Note: the PDK is modified. The flow below ran on ASAP7 with modified .lib files, in which the cells' delays, pin capacitances and power were randomly rescaled. The results are therefore not those of the original ASAP7. The other PDK files (.lef, .gds, wire RC) are unchanged.

### config.mk
export PLATFORM = asap7
export DESIGN_NAME = wb_arbiter2
export DESIGN_NICKNAME = d
export VERILOG_FILES = /design/src/rtl/wb_arbiter2.sv
export SDC_FILE = /design/constraint.sdc
export NUM_CORES = 1
export LEC_CHECK = 0
export BUFFER_PORTS_ARGS = -buffer_cell BUFx2_ASAP7_75t_R
export CAP_MARGIN = 0
export CORE_MARGIN = 1
export CORE_UTILIZATION = 40
export CORNER = TC
export CTS_CLUSTER_SIZE = 30
export DETAILED_ROUTE_END_ITERATION = 10
export PLACE_DENSITY = 0.78
export SLEW_MARGIN = 40
export SYNTH_ARGS = -nofsm -noshare
export SYNTH_HDL_FRONTEND = slang
export SYNTH_SLANG_ARGS = --single-unit
export TC_NLDM_LIB_FILES = /design/modified/asap7sc7p5t_AO_RVT_TT_nldm_211120.lib /design/modified/asap7sc7p5t_INVBUF_RVT_TT_nldm_220122.lib /design/modified/asap7sc7p5t_OA_RVT_TT_nldm_211120.lib /design/modified/asap7sc7p5t_SIMPLE_RVT_TT_nldm_211120.lib /design/modified/asap7sc7p5t_SEQ_RVT_TT_nldm_220123.lib
export TNS_END_PERCENT = 100
### constraint.sdc
# times in ps, capacitances in fF
create_clock -name clk_i -period 250 [get_ports clk_i]
set_input_delay 50 -clock clk_i [delete_from_list [all_inputs] [get_ports clk_i]]
set_output_delay 50 -clock clk_i [all_outputs]
set_load 0.5 [all_outputs]
### src/rtl/wb_arbiter2.sv
// Two-master Wishbone arbiter: whole-cycle round-robin grant, response routed to the
// granted master, with a stall timeout that aborts a hung strobe and latches its address.
module wb_arbiter2 #(
  parameter int DATA_WIDTH = 16,
  parameter int ADDR_WIDTH = 32,
  parameter int SEL_WIDTH  = 2,
  parameter int TIMEOUT    = 255
) (
  input  logic                  clk_i,
  input  logic                  rst_i,
  input  logic                  m0_cyc_i,
  input  logic                  m0_stb_i,
  input  logic                  m0_we_i,
  input  logic [ADDR_WIDTH-1:0] m0_adr_i,
  input  logic [DATA_WIDTH-1:0] m0_dat_i,
  input  logic [SEL_WIDTH-1:0]  m0_sel_i,
  output logic [DATA_WIDTH-1:0] m0_dat_o,
  output logic                  m0_ack_o,
  output logic                  m0_err_o,
  input  logic                  m1_cyc_i,
  input  logic                  m1_stb_i,
  input  logic                  m1_we_i,
  input  logic [ADDR_WIDTH-1:0] m1_adr_i,
  input  logic [DATA_WIDTH-1:0] m1_dat_i,
  input  logic [SEL_WIDTH-1:0]  m1_sel_i,
  output logic [DATA_WIDTH-1:0] m1_dat_o,
  output logic                  m1_ack_o,
  output logic                  m1_err_o,
  output logic                  s_cyc_o,
  output logic                  s_stb_o,
  output logic                  s_we_o,
  output logic [ADDR_WIDTH-1:0] s_adr_o,
  output logic [DATA_WIDTH-1:0] s_dat_o,
  output logic [SEL_WIDTH-1:0]  s_sel_o,
  input  logic [DATA_WIDTH-1:0] s_dat_i,
  input  logic                  s_ack_i,
  output logic [1:0]            grant_o,
  output logic                  timeout_o,
  output logic [ADDR_WIDTH-1:0] fault_adr_o
);

  typedef enum logic [1:0] {IDLE, GNT0, GNT1} state_t;

  localparam logic [15:0] TO_CNT = 16'(TIMEOUT);

  state_t                r_state, w_next;
  logic                  r_last;
  logic [15:0]           r_cnt;
  logic [ADDR_WIDTH-1:0] r_fault_adr;

  logic                  w_g0, w_g1;
  logic                  w_cyc, w_stb, w_stall, w_abort;
  logic [ADDR_WIDTH-1:0] w_adr;

  always_ff @(posedge clk_i or posedge rst_i) begin
    if (rst_i) begin
      r_state <= IDLE;
      r_last  <= 1'b1;
    end else begin
      r_state <= w_next;
      if (w_next == GNT0) r_last <= 1'b0;
      else if (w_next == GNT1) r_last <= 1'b1;
    end
  end

  // On a tie out of IDLE the master that did not own the bus last wins.
  always_comb begin
    w_next = r_state;
    case (r_state)
      IDLE: begin
        if (m0_cyc_i && m1_cyc_i) w_next = r_last ? GNT0 : GNT1;
        else if (m0_cyc_i)        w_next = GNT0;
        else if (m1_cyc_i)        w_next = GNT1;
      end
      GNT0:    if (!m0_cyc_i) w_next = m1_cyc_i ? GNT1 : IDLE;
      GNT1:    if (!m1_cyc_i) w_next = m0_cyc_i ? GNT0 : IDLE;
      default: w_next = IDLE;
    endcase
  end

  assign w_g0 = (r_state == GNT0);
  assign w_g1 = (r_state == GNT1);

  always_comb begin
    w_cyc   = 1'b0;
    w_stb   = 1'b0;
    s_we_o  = 1'b0;
    w_adr   = '0;
    s_dat_o = '0;
    s_sel_o = '0;
    if (w_g0) begin
      w_cyc   = m0_cyc_i;
      w_stb   = m0_stb_i;
      s_we_o  = m0_we_i;
      w_adr   = m0_adr_i;
      s_dat_o = m0_dat_i;
      s_sel_o = m0_sel_i;
    end else if (w_g1) begin
      w_cyc   = m1_cyc_i;
      w_stb   = m1_stb_i;
      s_we_o  = m1_we_i;
      w_adr   = m1_adr_i;
      s_dat_o = m1_dat_i;
      s_sel_o = m1_sel_i;
    end
  end

  // An ack in the boundary cycle removes the stall, so it always beats the abort.
  assign w_stall = w_stb & ~s_ack_i;
  assign w_abort = (TIMEOUT != 0) && w_stall && (r_cnt == TO_CNT);

  assign s_cyc_o   = w_cyc & ~w_abort;
  assign s_stb_o   = w_stb & ~w_abort;
  assign s_adr_o   = w_adr;
  assign m0_dat_o  = s_dat_i;
  assign m1_dat_o  = s_dat_i;
  assign m0_ack_o  = s_ack_i & w_g0;
  assign m1_ack_o  = s_ack_i & w_g1;
  assign m0_err_o  = w_abort & w_g0;
  assign m1_err_o  = w_abort & w_g1;
  assign timeout_o = w_abort;
  assign grant_o   = {w_g1, w_g0};
  assign fault_adr_o = r_fault_adr;

  always_ff @(posedge clk_i or posedge rst_i) begin
    if (rst_i) begin
      r_cnt       <= '0;
      r_fault_adr <= '0;
    end else begin
      if (!w_stall || w_abort || (w_next != r_state)) r_cnt <= '0;
      else                                            r_cnt <= r_cnt + 16'd1;
      if (w_abort) r_fault_adr <= w_adr;
    end
  end

endmodule

### asap7_excerpts/config.mk
# From asap7/config.mk (excerpt)
# The design's config.mk overrides what is set with ?=.
export DONT_USE_CELLS          = *x1p*_ASAP7* *xp*_ASAP7*
export DONT_USE_CELLS          += SDF* ICG*
export MIN_ROUTING_LAYER       ?= M2
export MIN_CLK_ROUTING_LAYER   ?= M4
export MAX_ROUTING_LAYER       ?= M7
### asap7_excerpts/tech.lef
# From asap7/lef/asap7_tech_1x_201209.lef (excerpt)
LAYER M1
  TYPE ROUTING ;
  DIRECTION VERTICAL ;
  PITCH 0.036 ;
  WIDTH 0.018 ;
END M1
LAYER M2
  TYPE ROUTING ;
  DIRECTION HORIZONTAL ;
  WIDTH 0.018 ;
  PITCH 0.045 0.036 ;
END M2
LAYER M3
  TYPE ROUTING ;
  DIRECTION VERTICAL ;
  PITCH 0.036 ;
  WIDTH 0.018 ;
END M3
LAYER M4
  TYPE ROUTING ;
  DIRECTION HORIZONTAL ;
  PITCH 0.048 ;
  WIDTH 0.024 ;
END M4
LAYER M5
  TYPE ROUTING ;
  DIRECTION VERTICAL ;
  PITCH 0.048 ;
  WIDTH 0.024 ;
END M5
LAYER M6
  TYPE ROUTING ;
  DIRECTION HORIZONTAL ;
  PITCH 0.064 ;
  WIDTH 0.032 ;
END M6
LAYER M7
  TYPE ROUTING ;
  DIRECTION VERTICAL ;
  PITCH 0.064 ;
  WIDTH 0.032 ;
  TYPE ROUTING ;
  DIRECTION VERTICAL ;
END M7
# From asap7/lef/asap7sc7p5t_28_R_1x_220121a.lef (excerpt)
SITE asap7sc7p5t
  CLASS CORE ;
  SIZE 0.054 BY 0.270 ;
END asap7sc7p5t
### asap7_excerpts/setRC.tcl
# From asap7/setRC.tcl (excerpt)
# kohm/um and fF/um, for estimates until the routed wires are extracted.
set_layer_rc -layer M2 -resistance 4.62311E-02 -capacitance 1.84542E-01
set_layer_rc -layer M3 -resistance 3.63251E-02 -capacitance 1.53955E-01
set_layer_rc -layer M4 -resistance 2.03083E-02 -capacitance 1.89434E-01
set_layer_rc -layer M5 -resistance 1.93005E-02 -capacitance 1.71593E-01
set_layer_rc -layer M6 -resistance 1.18619E-02 -capacitance 1.76146E-01
set_layer_rc -layer M7 -resistance 1.25311E-02 -capacitance 1.47030E-01
set_wire_rc -signal -resistance 3.23151E-02 -capacitance 1.73323E-01
set_wire_rc -clock -resistance 5.13971E-02 -capacitance 1.44549E-01
### asap7_excerpts/modified/cells.lib
/* modified .lib: these are not the original PDK's values */
/* An excerpt, not the whole library; the values are the modified ones that the flow read. It holds,
   for a selection of cell families, the type with the most total area after synthesis of the first
   run. It also covers part of the worst setup path after layout of the first run. Some of that
   path's arcs have their delay table, with only the index points near the path's slews and loads.
   Where several tables fit an arc's edges, the slowest sets its delay; tables that set no delay on
   this path are left out. Further tables are examples, with their first few index points only.
   Units and nominal conditions, the same in each file, are given once. Other cells, attributes and
   tables are omitted. */
/* /design/modified/asap7sc7p5t_AO_RVT_TT_nldm_211120.lib (modified) */
library (asap7sc7p5t_AO_RVT_TT_nldm_211120) {
  delay_model : table_lookup;
  capacitive_load_unit (1,ff);
  leakage_power_unit : "1pW";
  time_unit : "1ps";
  voltage_unit : "1V";
  input_threshold_pct_fall : 50;
  input_threshold_pct_rise : 50;
  nom_voltage : 0.7;
  output_threshold_pct_fall : 50;
  output_threshold_pct_rise : 50;
  slew_lower_threshold_pct_fall : 10;
  slew_lower_threshold_pct_rise : 10;
  slew_upper_threshold_pct_fall : 90;
  slew_upper_threshold_pct_rise : 90;
  lu_table_template (delay_template_7x7_x1) {
    variable_1 : input_net_transition;
    variable_2 : total_output_net_capacitance;
  }
  power_lut_template (power_template_7x7_x1) {
    variable_1 : input_transition_time;
    variable_2 : total_output_net_capacitance;
  }
  cell (AOI22x1_ASAP7_75t_R) {
    area : 0.1458;
    leakage_power () {
      value : 192.213;
    }
    pin (Y) {
      direction : output;
      function : "(!A1 * !B1) + (!A1 * !B2) + (!A2 * !B1) + (!A2 * !B2)";
      timing () {
        related_pin : "A1";
        timing_sense : negative_unate;
        timing_type : combinational;
        cell_rise (delay_template_7x7_x1) {
          index_1 ("5, 10, 20");
          index_2 ("0.72, 1.44, 2.88");
          values ( \
            "6.67066, 8.28486, 11.4618", \
            "7.54158, 9.11652, 12.302", \
            "9.38986, 10.976, 14.1798" \
          );
        }
      }
      internal_power () {
        related_pin : "B2";
        when : "(!A1 * !A2 * B1)";
        rise_power (power_template_7x7_x1) {
          index_1 ("5, 10");
          index_2 ("0.72, 1.44, 2.88");
          values ( \
            "0.265589, 0.268094, 0.270343", \
            "0.260478, 0.263579, 0.266841" \
          );
        }
      }
    }
    pin (A1) {
      direction : input;
      capacitance : 0.81415;
      rise_capacitance : 0.81415;
      fall_capacitance : 0.800804;
    }
    pin (A2) {
      direction : input;
      capacitance : 0.916157;
      rise_capacitance : 0.916112;
      fall_capacitance : 0.916157;
    }
    pin (B1) {
      direction : input;
      capacitance : 0.742866;
      rise_capacitance : 0.742866;
      fall_capacitance : 0.742149;
    }
    pin (B2) {
      direction : input;
      capacitance : 0.852226;
      rise_capacitance : 0.841578;
      fall_capacitance : 0.852226;
    }
  }
}
/* /design/modified/asap7sc7p5t_INVBUF_RVT_TT_nldm_220122.lib (modified) */
library (asap7sc7p5t_INVBUF_RVT_TT_nldm_211120) {
  lu_table_template (delay_template_7x7_x1) {
    variable_1 : input_net_transition;
    variable_2 : total_output_net_capacitance;
  }
  power_lut_template (power_template_7x7_x1) {
    variable_1 : input_transition_time;
    variable_2 : total_output_net_capacitance;
  }
  cell (BUFx2_ASAP7_75t_R) {
    area : 0.0729;
    leakage_power () {
      value : 141.883;
    }
    pin (Y) {
      direction : output;
      function : "A";
      internal_power () {
        related_pin : "A";
        rise_power (power_template_7x7_x1) {
          index_1 ("5, 10, 20");
          index_2 ("1.44, 2.88, 5.76");
          values ( \
            "0.121655, 0.127473, 0.132726", \
            "0.119104, 0.124438, 0.130388", \
            "0.113793, 0.117198, 0.121018" \
          );
        }
      }
    }
    pin (A) {
      direction : input;
      capacitance : 0.486194;
      rise_capacitance : 0.486194;
      fall_capacitance : 0.486149;
    }
  }
  cell (BUFx3_ASAP7_75t_R) {
    area : 0.08748;
    pin (Y) {
      direction : output;
      function : "A";
      timing () {
        related_pin : "A";
        timing_sense : positive_unate;
        timing_type : combinational;
        cell_fall (delay_template_7x7_x1) {
          index_1 ("5, 10");
          index_2 ("1.44, 2.88");
          values ( \
            "11.3149, 12.8294", \
            "12.4664, 13.9852" \
          );
        }
      }
    }
    pin (A) {
      direction : input;
      capacitance : 0.572927;
      rise_capacitance : 0.572927;
      fall_capacitance : 0.572905;
    }
  }
  cell (INVx1_ASAP7_75t_R) {
    area : 0.04374;
    leakage_power () {
      value : 57.2979;
    }
    pin (Y) {
      direction : output;
      function : "!A";
      timing () {
        related_pin : "A";
        timing_sense : negative_unate;
        timing_type : combinational;
        cell_rise (delay_template_7x7_x1) {
          index_1 ("5, 10, 20");
          index_2 ("0.72, 1.44, 2.88");
          values ( \
            "5.24943, 7.47935, 11.8374", \
            "6.61151, 8.82808, 13.1578", \
            "8.81083, 11.6041, 16.0851" \
          );
        }
      }
    }
    pin (A) {
      direction : input;
      capacitance : 0.489743;
      rise_capacitance : 0.489743;
      fall_capacitance : 0.489521;
    }
  }
}
/* /design/modified/asap7sc7p5t_OA_RVT_TT_nldm_211120.lib (modified) */
library (asap7sc7p5t_OA_RVT_TT_nldm_211120) {
  lu_table_template (delay_template_7x7_x1) {
    variable_1 : input_net_transition;
    variable_2 : total_output_net_capacitance;
  }
  cell (OA21x2_ASAP7_75t_R) {
    area : 0.10206;
    pin (Y) {
      direction : output;
      function : "(A1 * B) + (A2 * B)";
      timing () {
        related_pin : "B";
        timing_sense : positive_unate;
        timing_type : combinational;
        when : "(A1 * !A2)";
        cell_fall (delay_template_7x7_x1) {
          index_1 ("10, 20");
          index_2 ("1.44, 2.88");
          values ( \
            "10.8519, 12.5831", \
            "12.9383, 14.6696" \
          );
        }
      }
    }
    pin (A1) {
      direction : input;
      capacitance : 0.593512;
      rise_capacitance : 0.585445;
      fall_capacitance : 0.593512;
    }
    pin (A2) {
      direction : input;
      capacitance : 0.625833;
      rise_capacitance : 0.624799;
      fall_capacitance : 0.625833;
    }
    pin (B) {
      direction : input;
      capacitance : 0.61274;
      rise_capacitance : 0.61274;
      fall_capacitance : 0.604669;
    }
  }
  cell (OAI21x1_ASAP7_75t_R) {
    area : 0.11664;
    leakage_power () {
      value : 138.684;
    }
    pin (Y) {
      direction : output;
      function : "(!A1 * !A2) + (!B)";
    }
    pin (A1) {
      direction : input;
      capacitance : 1.19027;
      rise_capacitance : 1.19027;
      fall_capacitance : 1.17384;
    }
    pin (A2) {
      direction : input;
      capacitance : 1.01917;
      rise_capacitance : 1.01917;
      fall_capacitance : 1.01909;
    }
    pin (B) {
      direction : input;
      capacitance : 1.33824;
      rise_capacitance : 1.33595;
      fall_capacitance : 1.33824;
    }
  }
}
/* /design/modified/asap7sc7p5t_SIMPLE_RVT_TT_nldm_211120.lib (modified) */
library (asap7sc7p5t_SIMPLE_RVT_TT_nldm_211120) {
  lu_table_template (delay_template_7x7_x1) {
    variable_1 : input_net_transition;
    variable_2 : total_output_net_capacitance;
  }
  cell (AND2x4_ASAP7_75t_R) {
    area : 0.1458;
    pin (Y) {
      direction : output;
      function : "(A * B)";
      timing () {
        related_pin : "A";
        timing_sense : positive_unate;
        timing_type : combinational;
        cell_rise (delay_template_7x7_x1) {
          index_1 ("5, 10, 20, 40");
          index_2 ("2.88, 5.76");
          values ( \
            "15.249, 18.1234", \
            "16.2179, 19.0981", \
            "18.0317, 20.9005", \
            "21.0184, 23.9774" \
          );
        }
      }
    }
    pin (A) {
      direction : input;
      capacitance : 0.787571;
      rise_capacitance : 0.787571;
      fall_capacitance : 0.770108;
    }
    pin (B) {
      direction : input;
      capacitance : 0.759541;
      rise_capacitance : 0.758797;
      fall_capacitance : 0.759541;
    }
  }
  cell (AND3x1_ASAP7_75t_R) {
    area : 0.08748;
    leakage_power () {
      value : 111.844;
    }
    pin (Y) {
      direction : output;
      function : "(A * B * C)";
    }
    pin (A) {
      direction : input;
      capacitance : 0.454111;
      rise_capacitance : 0.453609;
      fall_capacitance : 0.454111;
    }
    pin (B) {
      direction : input;
      capacitance : 0.425822;
      rise_capacitance : 0.425822;
      fall_capacitance : 0.416648;
    }
    pin (C) {
      direction : input;
      capacitance : 0.425263;
      rise_capacitance : 0.425263;
      fall_capacitance : 0.415243;
    }
  }
  cell (NAND2x1_ASAP7_75t_R) {
    area : 0.08748;
    leakage_power () {
      value : 95.7973;
    }
    pin (Y) {
      direction : output;
      function : "(!A) + (!B)";
    }
    pin (A) {
      direction : input;
      capacitance : 1.0694;
      rise_capacitance : 1.0694;
      fall_capacitance : 1.03029;
    }
    pin (B) {
      direction : input;
      capacitance : 1.06956;
      rise_capacitance : 1.06795;
      fall_capacitance : 1.06956;
    }
  }
  cell (NAND2x2_ASAP7_75t_R) {
    area : 0.1458;
    pin (Y) {
      direction : output;
      function : "(!A) + (!B)";
      timing () {
        related_pin : "B";
        timing_sense : negative_unate;
        timing_type : combinational;
        cell_fall (delay_template_7x7_x1) {
          index_1 ("10, 20");
          index_2 ("2.88, 5.76, 11.52");
          values ( \
            "9.2129, 12.9202, 20.2052", \
            "11.6816, 15.7355, 22.9509" \
          );
        }
      }
    }
    pin (A) {
      direction : input;
      capacitance : 2.07581;
      rise_capacitance : 2.07581;
      fall_capacitance : 1.99534;
    }
    pin (B) {
      direction : input;
      capacitance : 2.20268;
      rise_capacitance : 2.20119;
      fall_capacitance : 2.20268;
    }
  }
  cell (NOR2x1_ASAP7_75t_R) {
    area : 0.08748;
    leakage_power () {
      value : 67.2915;
    }
    pin (Y) {
      direction : output;
      function : "(!A * !B)";
    }
    pin (A) {
      direction : input;
      capacitance : 1.06144;
      rise_capacitance : 1.02157;
      fall_capacitance : 1.06144;
    }
    pin (B) {
      direction : input;
      capacitance : 1.07821;
      rise_capacitance : 1.07821;
      fall_capacitance : 1.07559;
    }
  }
  cell (NOR2x2_ASAP7_75t_R) {
    area : 0.1458;
    pin (Y) {
      direction : output;
      function : "(!A * !B)";
      timing () {
        related_pin : "B";
        timing_sense : negative_unate;
        timing_type : combinational;
        cell_rise (delay_template_7x7_x1) {
          index_1 ("20, 40");
          index_2 ("1.44, 2.88");
          values ( \
            "12.3039, 15.8499", \
            "15.6645, 20.2907" \
          );
        }
      }
    }
    pin (A) {
      direction : input;
      capacitance : 2.04664;
      rise_capacitance : 1.9744;
      fall_capacitance : 2.04664;
    }
    pin (B) {
      direction : input;
      capacitance : 2.17388;
      rise_capacitance : 2.17388;
      fall_capacitance : 2.16613;
    }
  }
  cell (OR3x1_ASAP7_75t_R) {
    area : 0.08748;
    leakage_power () {
      value : 83.9685;
    }
    pin (Y) {
      direction : output;
      function : "(A) + (B) + (C)";
    }
    pin (A) {
      direction : input;
      capacitance : 0.567849;
      rise_capacitance : 0.567849;
      fall_capacitance : 0.565836;
    }
    pin (B) {
      direction : input;
      capacitance : 0.53094;
      rise_capacitance : 0.520073;
      fall_capacitance : 0.53094;
    }
    pin (C) {
      direction : input;
      capacitance : 0.531214;
      rise_capacitance : 0.519334;
      fall_capacitance : 0.531214;
    }
  }
  cell (OR4x2_ASAP7_75t_R) {
    area : 0.11664;
    pin (Y) {
      direction : output;
      function : "(A) + (B) + (C) + (D)";
      timing () {
        related_pin : "A";
        timing_sense : positive_unate;
        timing_type : combinational;
        cell_fall (delay_template_7x7_x1) {
          index_1 ("20, 40");
          index_2 ("2.88, 5.76, 11.52");
          values ( \
            "42.5679, 49.0886, 59.6546", \
            "47.4765, 53.9703, 64.544" \
          );
        }
      }
    }
    pin (A) {
      direction : input;
      capacitance : 0.570482;
      rise_capacitance : 0.570482;
      fall_capacitance : 0.569508;
    }
    pin (B) {
      direction : input;
      capacitance : 0.529514;
      rise_capacitance : 0.518264;
      fall_capacitance : 0.529514;
    }
    pin (C) {
      direction : input;
      capacitance : 0.526391;
      rise_capacitance : 0.515467;
      fall_capacitance : 0.526391;
    }
    pin (D) {
      direction : input;
      capacitance : 0.543108;
      rise_capacitance : 0.531298;
      fall_capacitance : 0.543108;
    }
  }
  cell (TIEHIx1_ASAP7_75t_R) {
    area : 0.04374;
    leakage_power () {
      value : 1.02589;
    }
    pin (H) {
      direction : output;
      function : "1";
    }
  }
  cell (XOR2x2_ASAP7_75t_R) {
    area : 0.16038;
    leakage_power () {
      value : 203.401;
    }
    pin (Y) {
      direction : output;
      function : "(A * !B) + (!A * B)";
      timing () {
        related_pin : "A";
        timing_sense : positive_unate;
        timing_type : combinational;
        when : "!B";
        cell_rise (delay_template_7x7_x1) {
          index_1 ("5, 10");
          index_2 ("1.44, 2.88");
          values ( \
            "16.3501, 19.123", \
            "17.2063, 19.9773" \
          );
        }
      }
    }
    pin (A) {
      direction : input;
      capacitance : 0.718253;
      rise_capacitance : 0.654535;
      fall_capacitance : 0.718253;
    }
    pin (B) {
      direction : input;
      capacitance : 0.758184;
      rise_capacitance : 0.758184;
      fall_capacitance : 0.752183;
    }
  }
}
/* /design/modified/asap7sc7p5t_SEQ_RVT_TT_nldm_220123.lib (modified) */
library (asap7sc7p5t_SEQ_RVT_TT_nldm_220123) {
  lu_table_template (delay_template_7x7) {
    variable_1 : input_net_transition;
    variable_2 : total_output_net_capacitance;
  }
  power_lut_template (passive_power_template_7x1) {
    variable_1 : input_transition_time;
  }
  cell (DFFASRHQNx1_ASAP7_75t_R) {
    area : 0.37908;
    leakage_power () {
      value : 389.549;
    }
    pin (QN) {
      direction : output;
      function : "IQN";
      timing () {
        related_pin : "CLK";
        timing_sense : non_unate;
        timing_type : rising_edge;
        cell_fall (delay_template_7x7) {
          index_1 ("10, 20");
          index_2 ("1.44, 2.88");
          values ( \
            "59.2593, 68.2559", \
            "62.5847, 71.5831" \
          );
        }
      }
    }
    pin (CLK) {
      direction : input;
      capacitance : 0.50456;
      rise_capacitance : 0.50456;
      fall_capacitance : 0.502595;
      internal_power () {
        when : "(!D * !RESETN * !SETN * !QN)";
        rise_power (passive_power_template_7x1) {
          index_1 ("5, 10, 20");
          values ( \
            "0.304396, 0.301083, 0.29552" \
          );
        }
      }
    }
    pin (D) {
      direction : input;
      capacitance : 0.61223;
      rise_capacitance : 0.61223;
      fall_capacitance : 0.609043;
    }
    pin (RESETN) {
      direction : input;
      capacitance : 0.806371;
      rise_capacitance : 0.806371;
      fall_capacitance : 0.803683;
    }
    pin (SETN) {
      direction : input;
      capacitance : 1.1766;
      rise_capacitance : 1.17419;
      fall_capacitance : 1.1766;
    }
    ff (IQN,IQNN) {
      clear : "!SETN";
      clocked_on : "CLK";
      next_state : "!D";
      preset : "!RESETN";
    }
  }
}
# results with the modified .lib
### The excerpt's cells in the synthesized netlist of the first run

Instances and area
* DFFASRHQNx1: number 51, total area 19.333 sq um
* BUFx2: number 74, total area 5.395 sq um
* AOI22x1: number 32, total area 4.666 sq um
* AND3x1: number 51, total area 4.461 sq um
* INVx1: number 71, total area 3.106 sq um
* NAND2x1: number 10, total area 0.875 sq um
* OAI21x1: number 6, total area 0.700 sq um
* OR3x1: number 8, total area 0.700 sq um
* XOR2x2: number 3, total area 0.481 sq um
* OA21x2: number 4, total area 0.408 sq um
* NOR2x1: number 2, total area 0.175 sq um
* OR4x2: number 1, total area 0.117 sq um
* TIEHIx1: number 1, total area 0.044 sq um
* types not in the excerpt (12): number 72, total area 8.296 sq um
* all cells: number 386, total area 48.756 sq um

### Slew, load and delay along the final worst setup path of the first run

Extracted parasitics: loads include the wires, and delays are computed at the effective capacitance, not at the whole load.

* kind: reg2out
* launch clock arrival: 39.3 ps

Arcs
* DFFASRHQNx1: arc CLK to QN, edges rise to fall, wire delay to the input 0.0 ps, input transition 19.7 ps, load capacitance 1.87 fF, arc delay 65.1 ps
* OR4x2: arc A to Y, edges fall to fall, wire delay to the input 0.1 ps, input transition 31.1 ps, load capacitance 3.09 fF, arc delay 45.6 ps
* NOR2x2: arc B to Y, edges fall to rise, wire delay to the input 0.3 ps, input transition 20.7 ps, load capacitance 1.61 fF, arc delay 12.8 ps
* AND2x4: arc A to Y, edges rise to rise, wire delay to the input 0.1 ps, input transition 14.8 ps, load capacitance 4.83 fF, arc delay 18.8 ps
* NAND2x2: arc B to Y, edges rise to fall, wire delay to the input 0.3 ps, input transition 13.2 ps, load capacitance 3.93 fF, arc delay 11.2 ps
* OA21x2: arc B to Y, edges fall to fall, wire delay to the input 0.5 ps, input transition 18.2 ps, load capacitance 0.85 fF, arc delay 11.8 ps
* BUFx3: arc A to Y, edges fall to fall, wire delay to the input 0.1 ps, input transition 5.3 ps, load capacitance 0.67 fF, arc delay 10.6 ps

* arrival: 216.9 ps
* data required time: 200.0 ps
* path slack: -16.9 ps

# results with the modified .lib
==> results of run 1 <==
==> what timing repair did <==
action | in CTS | in global routing
gates cloned | 0 | 2
endpoints found under the setup margin | 57 | 57
gates resized for setup | 13 | 17
pin swaps | 5 | 11
setup buffers | 8 | 6
==> synthesized netlist by cell type <==
cell | number | area share (%)
AND5x1 | 1 | 0.24
AOI22x1 | 32 | 9.6
XNOR2x2 | 1 | 0.33
TIEHIx1 | 1 | 0.090
OR4x1 | 1 | 0.21
AO22x1 | 19 | 5.1
NAND2x1 | 10 | 1.8
OR5x1 | 1 | 0.24
OA21x2 | 4 | 0.84
NOR2x1 | 2 | 0.36
INVx1 | 71 | 6.4
OR4x2 | 1 | 0.24
BUFx2 | 74 | 11
OAI21x1 | 6 | 1.4
OA211x2 | 1 | 0.24
AND4x1 | 1 | 0.21
AOI21x1 | 33 | 7.9
AND3x2 | 1 | 0.21
AND3x1 | 51 | 9.2
OR3x1 | 8 | 1.4
DFFASRHQNx1 | 51 | 40
AO21x1 | 1 | 0.18
AND2x2 | 9 | 1.6
OR2x2 | 3 | 0.54
XOR2x2 | 3 | 0.99
==> stage by stage <==
stage          instance area (um^2)  cells  worst slack (ps)
4_1_cts                        67.1    686             -15.0
3_5_place_dp                   65.0    670              6.08
5_1_grt                        68.3    694             -21.8
2_1_floorplan                  50.9    436             -6.78
3_3_place_gp                   65.0    670              8.64
6_report                       68.3    694             -16.9
==> layout by cell type, fill, tap and decap left out, types with 2 or more instances in the layout <==
cell / netlist / layout
TIEHIx1: 1 / 51
XOR2x2: 3 / 3
AO22x1: 19 / 18
OAI21x1: 6 / 6
AOI22x1: 32 / 32
AND2x4: 0 / 3
AND2x2: 9 / 6
OR2x2: 3 / 3
BUFx4: 0 / 6
BUFx6f: 0 / 5
OR3x1: 8 / 8
INVx1: 71 / 69
BUFx3: 0 / 45
AOI21x1: 33 / 33
BUFx12f: 0 / 2
BUFx2: 74 / 192
DFFASRHQNx1: 51 / 51
INVx2: 0 / 4
OA21x2: 4 / 4
NAND2x1: 10 / 9
AND3x1: 51 / 51
==> sequential cells by signal (all words and copies together) (netlist names) <==
signal       flops
fault_adr_o     32
r_cnt           16
r_last           1
r_state          2
==> path summary, 6_finish.rpt <==
kind / to / slack [ps] / cells past startpoint
worst max-delay path: s_cyc_o / -17 / 6
worst min-delay path: r_cnt[14]$_DFF_PP0_ / 10 / 2
worst max register to register: r_cnt[15]$_DFF_PP0_ / -0.2 / 7
worst min register to register: fault_adr_o[26]$_DFFE_PP0P_ / 48 / 1
max in group asynchronous: fault_adr_o[12]$_DFFE_PP0P_ / 186 / 3
min in group clk_i: r_state[1]$_DFF_PP0_ / 24 / 2
==> logic make-up after synthesis <==
kind of cell           after synthesis
other                                1
buffers and inverters              145
AND/OR/NAND/NOR                     89
XOR/XNOR                             4
flip-flops                          51
AO/OA/AOI/OAI                       96
==> critical path, delay by kind of cell (launching register included) <==
family                 cells  cell delay, ps
buffers and inverters      1              11
AOI/OAI and AO/OA          1              12
and+or+nand+nor            4              89
DFF                        1              65
==> per-layer routing <==
layer	wire length [um]	vias to the layer above	global-route usage, %
M6	10	0	0.640
M7	0	-	0
M1	-	1634	-
M2	431	2229	18.8
M3	627	387	18.7
M5	103	24	3.00
M4	176	158	3.86
==> layout make-up <==
class                           count  area (um^2)
Inverter                           71         3.13
Fill cell                         628         50.1
Clock buffer                        6        0.612
Clock inverter                      2        0.117
Multi-Input combinational cell    189         21.4
Tap cell                           80         2.33
Sequential cell                    51         19.3
Timing Repair Buffer              244         19.2
Tie cell                           51         2.23
==> report_power, final <==
part	internal [mW]	switching [mW]
Sequential	0.217	0.00321
Combinational	0.136	0.160
Clock	0.0325	0.0768
==> impl_results.md, run 1 <==
* Status: finished, violations left
* Failing checks: setup timing
* Hold buffer count at CTS at 0
* Ports at 249
* DP HPWL at 1.08 mm
* Setup_tns at -74.8 ps
* Worst setup SP type: flip-flop
* ANT cells at 0
* H-tree levels at 2
* Slew Limit Fails at 0
* Total gr overflow at 0
* Largest family of logic cells by synthesized area: compound AO/OA/AOI/OAI gates
* Setup WS post-layout at -16.9 ps
* Syn_area_per_cell at 0.126 um^2
* Largest net degree at the start of global routing at 43
* Synthesis Warnings at 1
* Ratio of cells with drive above 1 in the final layout at 45.8%
* Initial core utilization at 41.2%
* Compound-Gate Fraction of Synth Area at 25.3%
* Largest stage delay, worst path at 65 ps
* Worst path slowest cell: DFFASRHQNx1
* Post-route DRC at 0
* Row cnt at 40
* Die H at 13.0 um
* Nets at 738
* Final Hold Viols at 0
* CP required at 200 ps
* Synth-to-layout area growth at 40.1%
* Post-synthesis cell count at 386
* Distinct cell type count after synthesis at 25
* First-pass GRT wire length at 2.02 mm
* CP cell instances: OR4x2 > NOR2x2 > AND2x4 > NAND2x2 > OA21x2 > BUFx3
* Fmax at 3.75 GHz
* Routability cong. at 0.560
* Clock Root Buffer: BUFx4
* Max-cap viol count at 0
* Core area at 118 um^2
* CTS tree: done
* Worst EP arrival at 217 ps
* Hold Crit Class: primary input to async pin
* Initial DRC count at 58
* Register area share after synthesis at 39.7%
* Worst vdd ir at 5.14 mV
* Pleak at 67.8 nW
* Adder-Cell Fraction of Synth Area at 0%
* Vias in the first global route at 4395
* Post-layout power at 0.624 mW
* Core Util, Final at 57.7%
* Via count at 4432
* Final min period at 267 ps
* Worst Hold Slack at 9.95 ps
* Clock Path Buffers at 2
* Final critical-path share of the clock period at 107%
* DR WL/cell at 1.94 um
* Post-Synthesis Cell Area at 48.8 um^2
* CTS sink count at 51
* Remaining antenna violation count at 0
* CP max FO at 5
* IO Port Bufs at 200
* DR pass1 iterations at 2
* Worst setup EP type: output port
* R2r startpoint: r_cnt[3]$_DFF_PP0_
* Final Skew at 3.35 ps
* Simple-gate portion of the synthesized area at 16.2%
* Setup violators final at 6
* Max_slew headroom at 82.0%
* Unrepaired setup endpoints after global routing: yes
* CTS clk-pin slew, worst paths at 20 ps
* Via/cell ratio at 6.39
* Critical path type: flip-flop to output port
* Worst Max-Slew Pin Slew at 57.7 ps
* Overall Global Routing Usage at 9.12%
* Power Density at 9140 nW/um^2
* Num CTS Buffers at 5
* Yosys reg bits at 51
* CP startpoint: r_cnt[3]$_DFF_PP0_
* WL final at 1.35 mm
* XOR/XNOR Fraction of Synth Area at 1.32%
* Clock Latency Late Sink at 40 ps
* Die width at 13.0 um
* Die area at 170 um^2
Note: power is estimated with default switching activity, not from simulation.
==> inputs of run 2 (changes only) <==
--- a/config.mk
+++ b/config.mk
@@ -5,14 +5,16 @@
 export SDC_FILE = /design/constraint.sdc
 export NUM_CORES = 1
 export LEC_CHECK = 0
+export ABC_AREA = 1
 export BUFFER_PORTS_ARGS = -buffer_cell BUFx2_ASAP7_75t_R
 export CAP_MARGIN = 0
 export CORE_MARGIN = 1
-export CORE_UTILIZATION = 40
+export CORE_UTILIZATION = 42
 export CORNER = TC
 export CTS_CLUSTER_SIZE = 30
 export DETAILED_ROUTE_END_ITERATION = 10
-export PLACE_DENSITY = 0.78
+export PLACE_DENSITY = 0.79
+export RECOVER_POWER = 100
 export SLEW_MARGIN = 40
 export SYNTH_ARGS = -nofsm -noshare
 export SYNTH_HDL_FRONTEND = slang
# results with the modified .lib
==> run 2 against run 1 <==
The run still ends with setup timing unresolved. Critical path depth rose by 1. Via count rose by 1.2%. Worst setup slack improved by 2.5 ps. Combinational power rose by 39%. Wire length did not move. Sequential share of layout area fell by 0.99 points. Cell count rose by 3.3%. Total power rose by 14%. Clock power rose by 17%. Largest cell class unchanged.
==> impl_results.md, run 2 <==
* Ys async rst share at 100% (unchanged)
* Fmax at 3.78 GHz (+0.94%)
* Most frequent cell after synthesis: BUFx2
* DR pass1 iterations at 6 (+4)
* Setup WS post-layout at -14.4 ps (+2.48 ps)
* Largest cells by area after synthesis: DFFASRHQNx1 35%, AOI21x1 17%, BUFx2 14%
* CP delay by family, top: flip-flops
* CP max FO at 7 (+2)
* Hold Crit Class: primary input to async pin
* Most frequent cells in the layout: 199 x BUFx2, 82 x INVx1, 78 x AOI21x1
* Most common cell after layout, fill and taps aside: BUFx2
* Clock Root Buffer: BUFx4
* Max reg flops at 32 (unchanged)
* Row cnt at 42 (+5.0%)
* Synth cell count leaders: 103 x BUFx2, 82 x INVx1, 78 x AOI21x1
* Worst vdd ir at 2.89 mV (-44%)
* CP cell instances: BUFx3 > NOR2x2 > AOI22x1 > NOR2x2 > AND3x4 > AND2x4 > BUFx6f
* Worst path slowest cell: DFFASRHQNx1
* Final Hold Viols at 0 (unchanged)
* Yosys reg bits at 51 (unchanged)
* Ratio of cells with drive above 1 in the final layout at 43.1% (-2.6 points)
* Cell with the most instances on the worst path: NOR2x2
* CP bufs+invs at 2 (+1)
* Post-Synthesis Cell Area at 54.9 um^2 (+13%)
* Initial DRC count at 96 (+66%)
* Unrepaired setup endpoints after global routing: yes
* Num CTS Buffers at 5 (unchanged)
* Synthesis Warnings at 1 (unchanged)
* Ys flop type: DFFASRHQNx1
* Max-cap viol count at 0 (unchanged)
* Post-synthesis cell count at 446 (+16%)
* First-pass GRT wire length at 2.04 mm (+0.94%)
* H-tree levels at 2 (unchanged)
* Nets at 757 (+2.6%)
* Final Skew at 2.73 ps (-0.620 ps)
* IO Port Bufs at 200 (unchanged)
* Critical path type: flip-flop to output port
* Core Util, Final at 54.8% (-2.9 points)
* Status: finished, violations left
* Die area at 180 um^2 (+6.1%)
* Slew Limit Fails at 0 (unchanged)
* Failing checks: setup timing
* Worst setup SP type: flip-flop
* Largest net degree at the start of global routing at 55 (+28%)
* Synth top area share at 35.2% (-4.4 points)
* Die width at 13.4 um (+3.0%)
* DRT M2 WL at 426 um (-1.2%)
* Max_slew headroom at 75.5% (-6.5 points)
* Die H at 13.4 um (+3.0%)
* Setup violators final at 42 (+36)
* WL final at 1.35 mm (unchanged)
* Clock Path Buffers at 2 (unchanged)
* DR WL/cell at 1.88 um (-3.2%)
* CTS tree: done
* Worst EP arrival at 214 ps (-2 ps)
* Pleak at 62.1 nW (-8.5%)
* Distinct cell type count after synthesis at 25 (unchanged)
* Total gr overflow at 0 (unchanged)
* Routability cong. at 0.606 (+8.2%)
* Core area at 129 um^2 (+9.1%)
* Place WS at -0.0990 ps (-6.18 ps)
* Vias in the first global route at 4315 (-1.8%)
* Final critical-path share of the clock period at 106% (-0.99 points)
* Syn_area_per_cell at 0.123 um^2 (-2.6%)
* Largest stage delay, worst path at 68 ps (+3 ps)
* DP HPWL at 1.09 mm (+1.3%)
* M3 routed WL at 616 um (-1.8%)
* Via count at 4485 (+1.2%)
* Hold buffer count at CTS at 0 (unchanged)
* Via/cell ratio at 6.26 (-2.1%)
* Overall Global Routing Usage at 8.89% (-0.23 points)
* Final min period at 264 ps (-2.48 ps)
* Ports at 249 (unchanged)
* Initial core utilization at 42.5% (+1.3 points)
* Routed M4 length at 209 um (+19%)
* ANT cells at 0 (unchanged)
* CP required at 200 ps (about the same)
* Post-synth top area cell: DFFASRHQNx1
* CTS clk-pin slew, worst paths at 21 ps (about the same)
* Worst Max-Slew Pin Slew at 78.4 ps (+20.7 ps)
* Post-route DRC at 0 (unchanged)
* CTS sink count at 51 (unchanged)
* Power Density at 10000 nW/um^2 (+9.8%)
* Synth-to-layout area growth at 29.0%
* Clock Latency Late Sink at 40 ps (about the same)
* Worst setup EP type: output port
* Register area share after synthesis at 35.2% (-4.4 points)
* Post-layout power at 0.710 mW (+14%)
* Remaining antenna violation count at 0 (unchanged)
[run 2: changes by cell type in the layout (fill, tap and decap cells not counted), moves of 6 or more]
cell,before,now
AND3x1,51,10
AO21x1,1,8
AO22x1,18,49
AOI21x1,33,78
AOI22x1,32,3
BUFx2,192,199
BUFx3,45,33
INVx1,69,82
NOR2x1,1,10
OR3x1,8,2
[run 2: through the flow]
step / cell area (um^2) / setup TNS, ps / cells / hold slack [ps]
after floorplan: 57.1 / 0 / 496 / 51.7
after global placement: 68.0 / 0 / 696 / 52.4
after detailed placement: 68.0 / -0.0990 / 696 / 52.9
after CTS: 70.3 / -266 / 714 / 17.4
after global routing: 70.8 / -690 / 717 / 15.3
final: 70.8 / -262 / 717 / 15.7
[run 2: layout make-up]
type | instances | area [um^2]
clock inverters | 2 | 0.131
repair buffers | 237 | 18.2
clock buffers | 6 | 0.831
inverters | 86 | 3.83
fillers | 665 | 58.4
well taps | 84 | 2.45
flip-flops and latches | 51 | 19.3
multi-input cells | 200 | 23.8
tie cells | 51 | 2.23
[run 2: worst paths after layout]
path	endpoint	slack, ps	cells past startpoint	from
setup / recovery	m1_err_o	-14	7	r_state[1]$_DFF_PP0_
hold / removal	fault_adr_o[25]$_DFFE_PP0P_	16	2	rst_i
setup reg to reg	r_cnt[8]$_DFF_PP0_	24	7	r_state[1]$_DFF_PP0_
hold reg to reg	fault_adr_o[6]$_DFFE_PP0P_	52	3	fault_adr_o[6]$_DFFE_PP0P_
max in group asynchronous	r_last$_DFFE_PP1P_	153	3	rst_i
min in group clk_i	fault_adr_o[20]$_DFFE_PP0P_	24	4	m1_adr_i[20]
[run 2: kinds of logic (layout without fill, tap and decap cells)]
logic type | after synthesis | after routing | synth area share, %
other cells | 1 | 51 | 0.0797
simple gates | 49 | 49 | 9.06
xor+xnor | 4 | 4 | 1.17
buf+inv | 194 | 331 | 21.9
compound gates | 147 | 147 | 32.6
flops | 51 | 51 | 35.2
[run 2: metal layers]
layer	part of all wire, %	vias to the layer above	global-route usage, %
M7	0	-	0
M5	7.1	8	3.94
M2	32	2300	16.2
M3	46	345	17.3
M4	15	141	6.41
M1	-	1691	-
M6	0	0	0.0712
[run 2: what timing repair did]
action,in CTS,in global routing
endpoints found under the hold margin,0,0
pin swaps,7,5
resized for setup,12,11
setup endpoints to repair,56,57
setup buffers,10,3
[run 2: report_power, final]
group          internal [mW]  switching [mW]
logic                  0.179           0.232
clock network         0.0470          0.0812
registers              0.167         0.00415
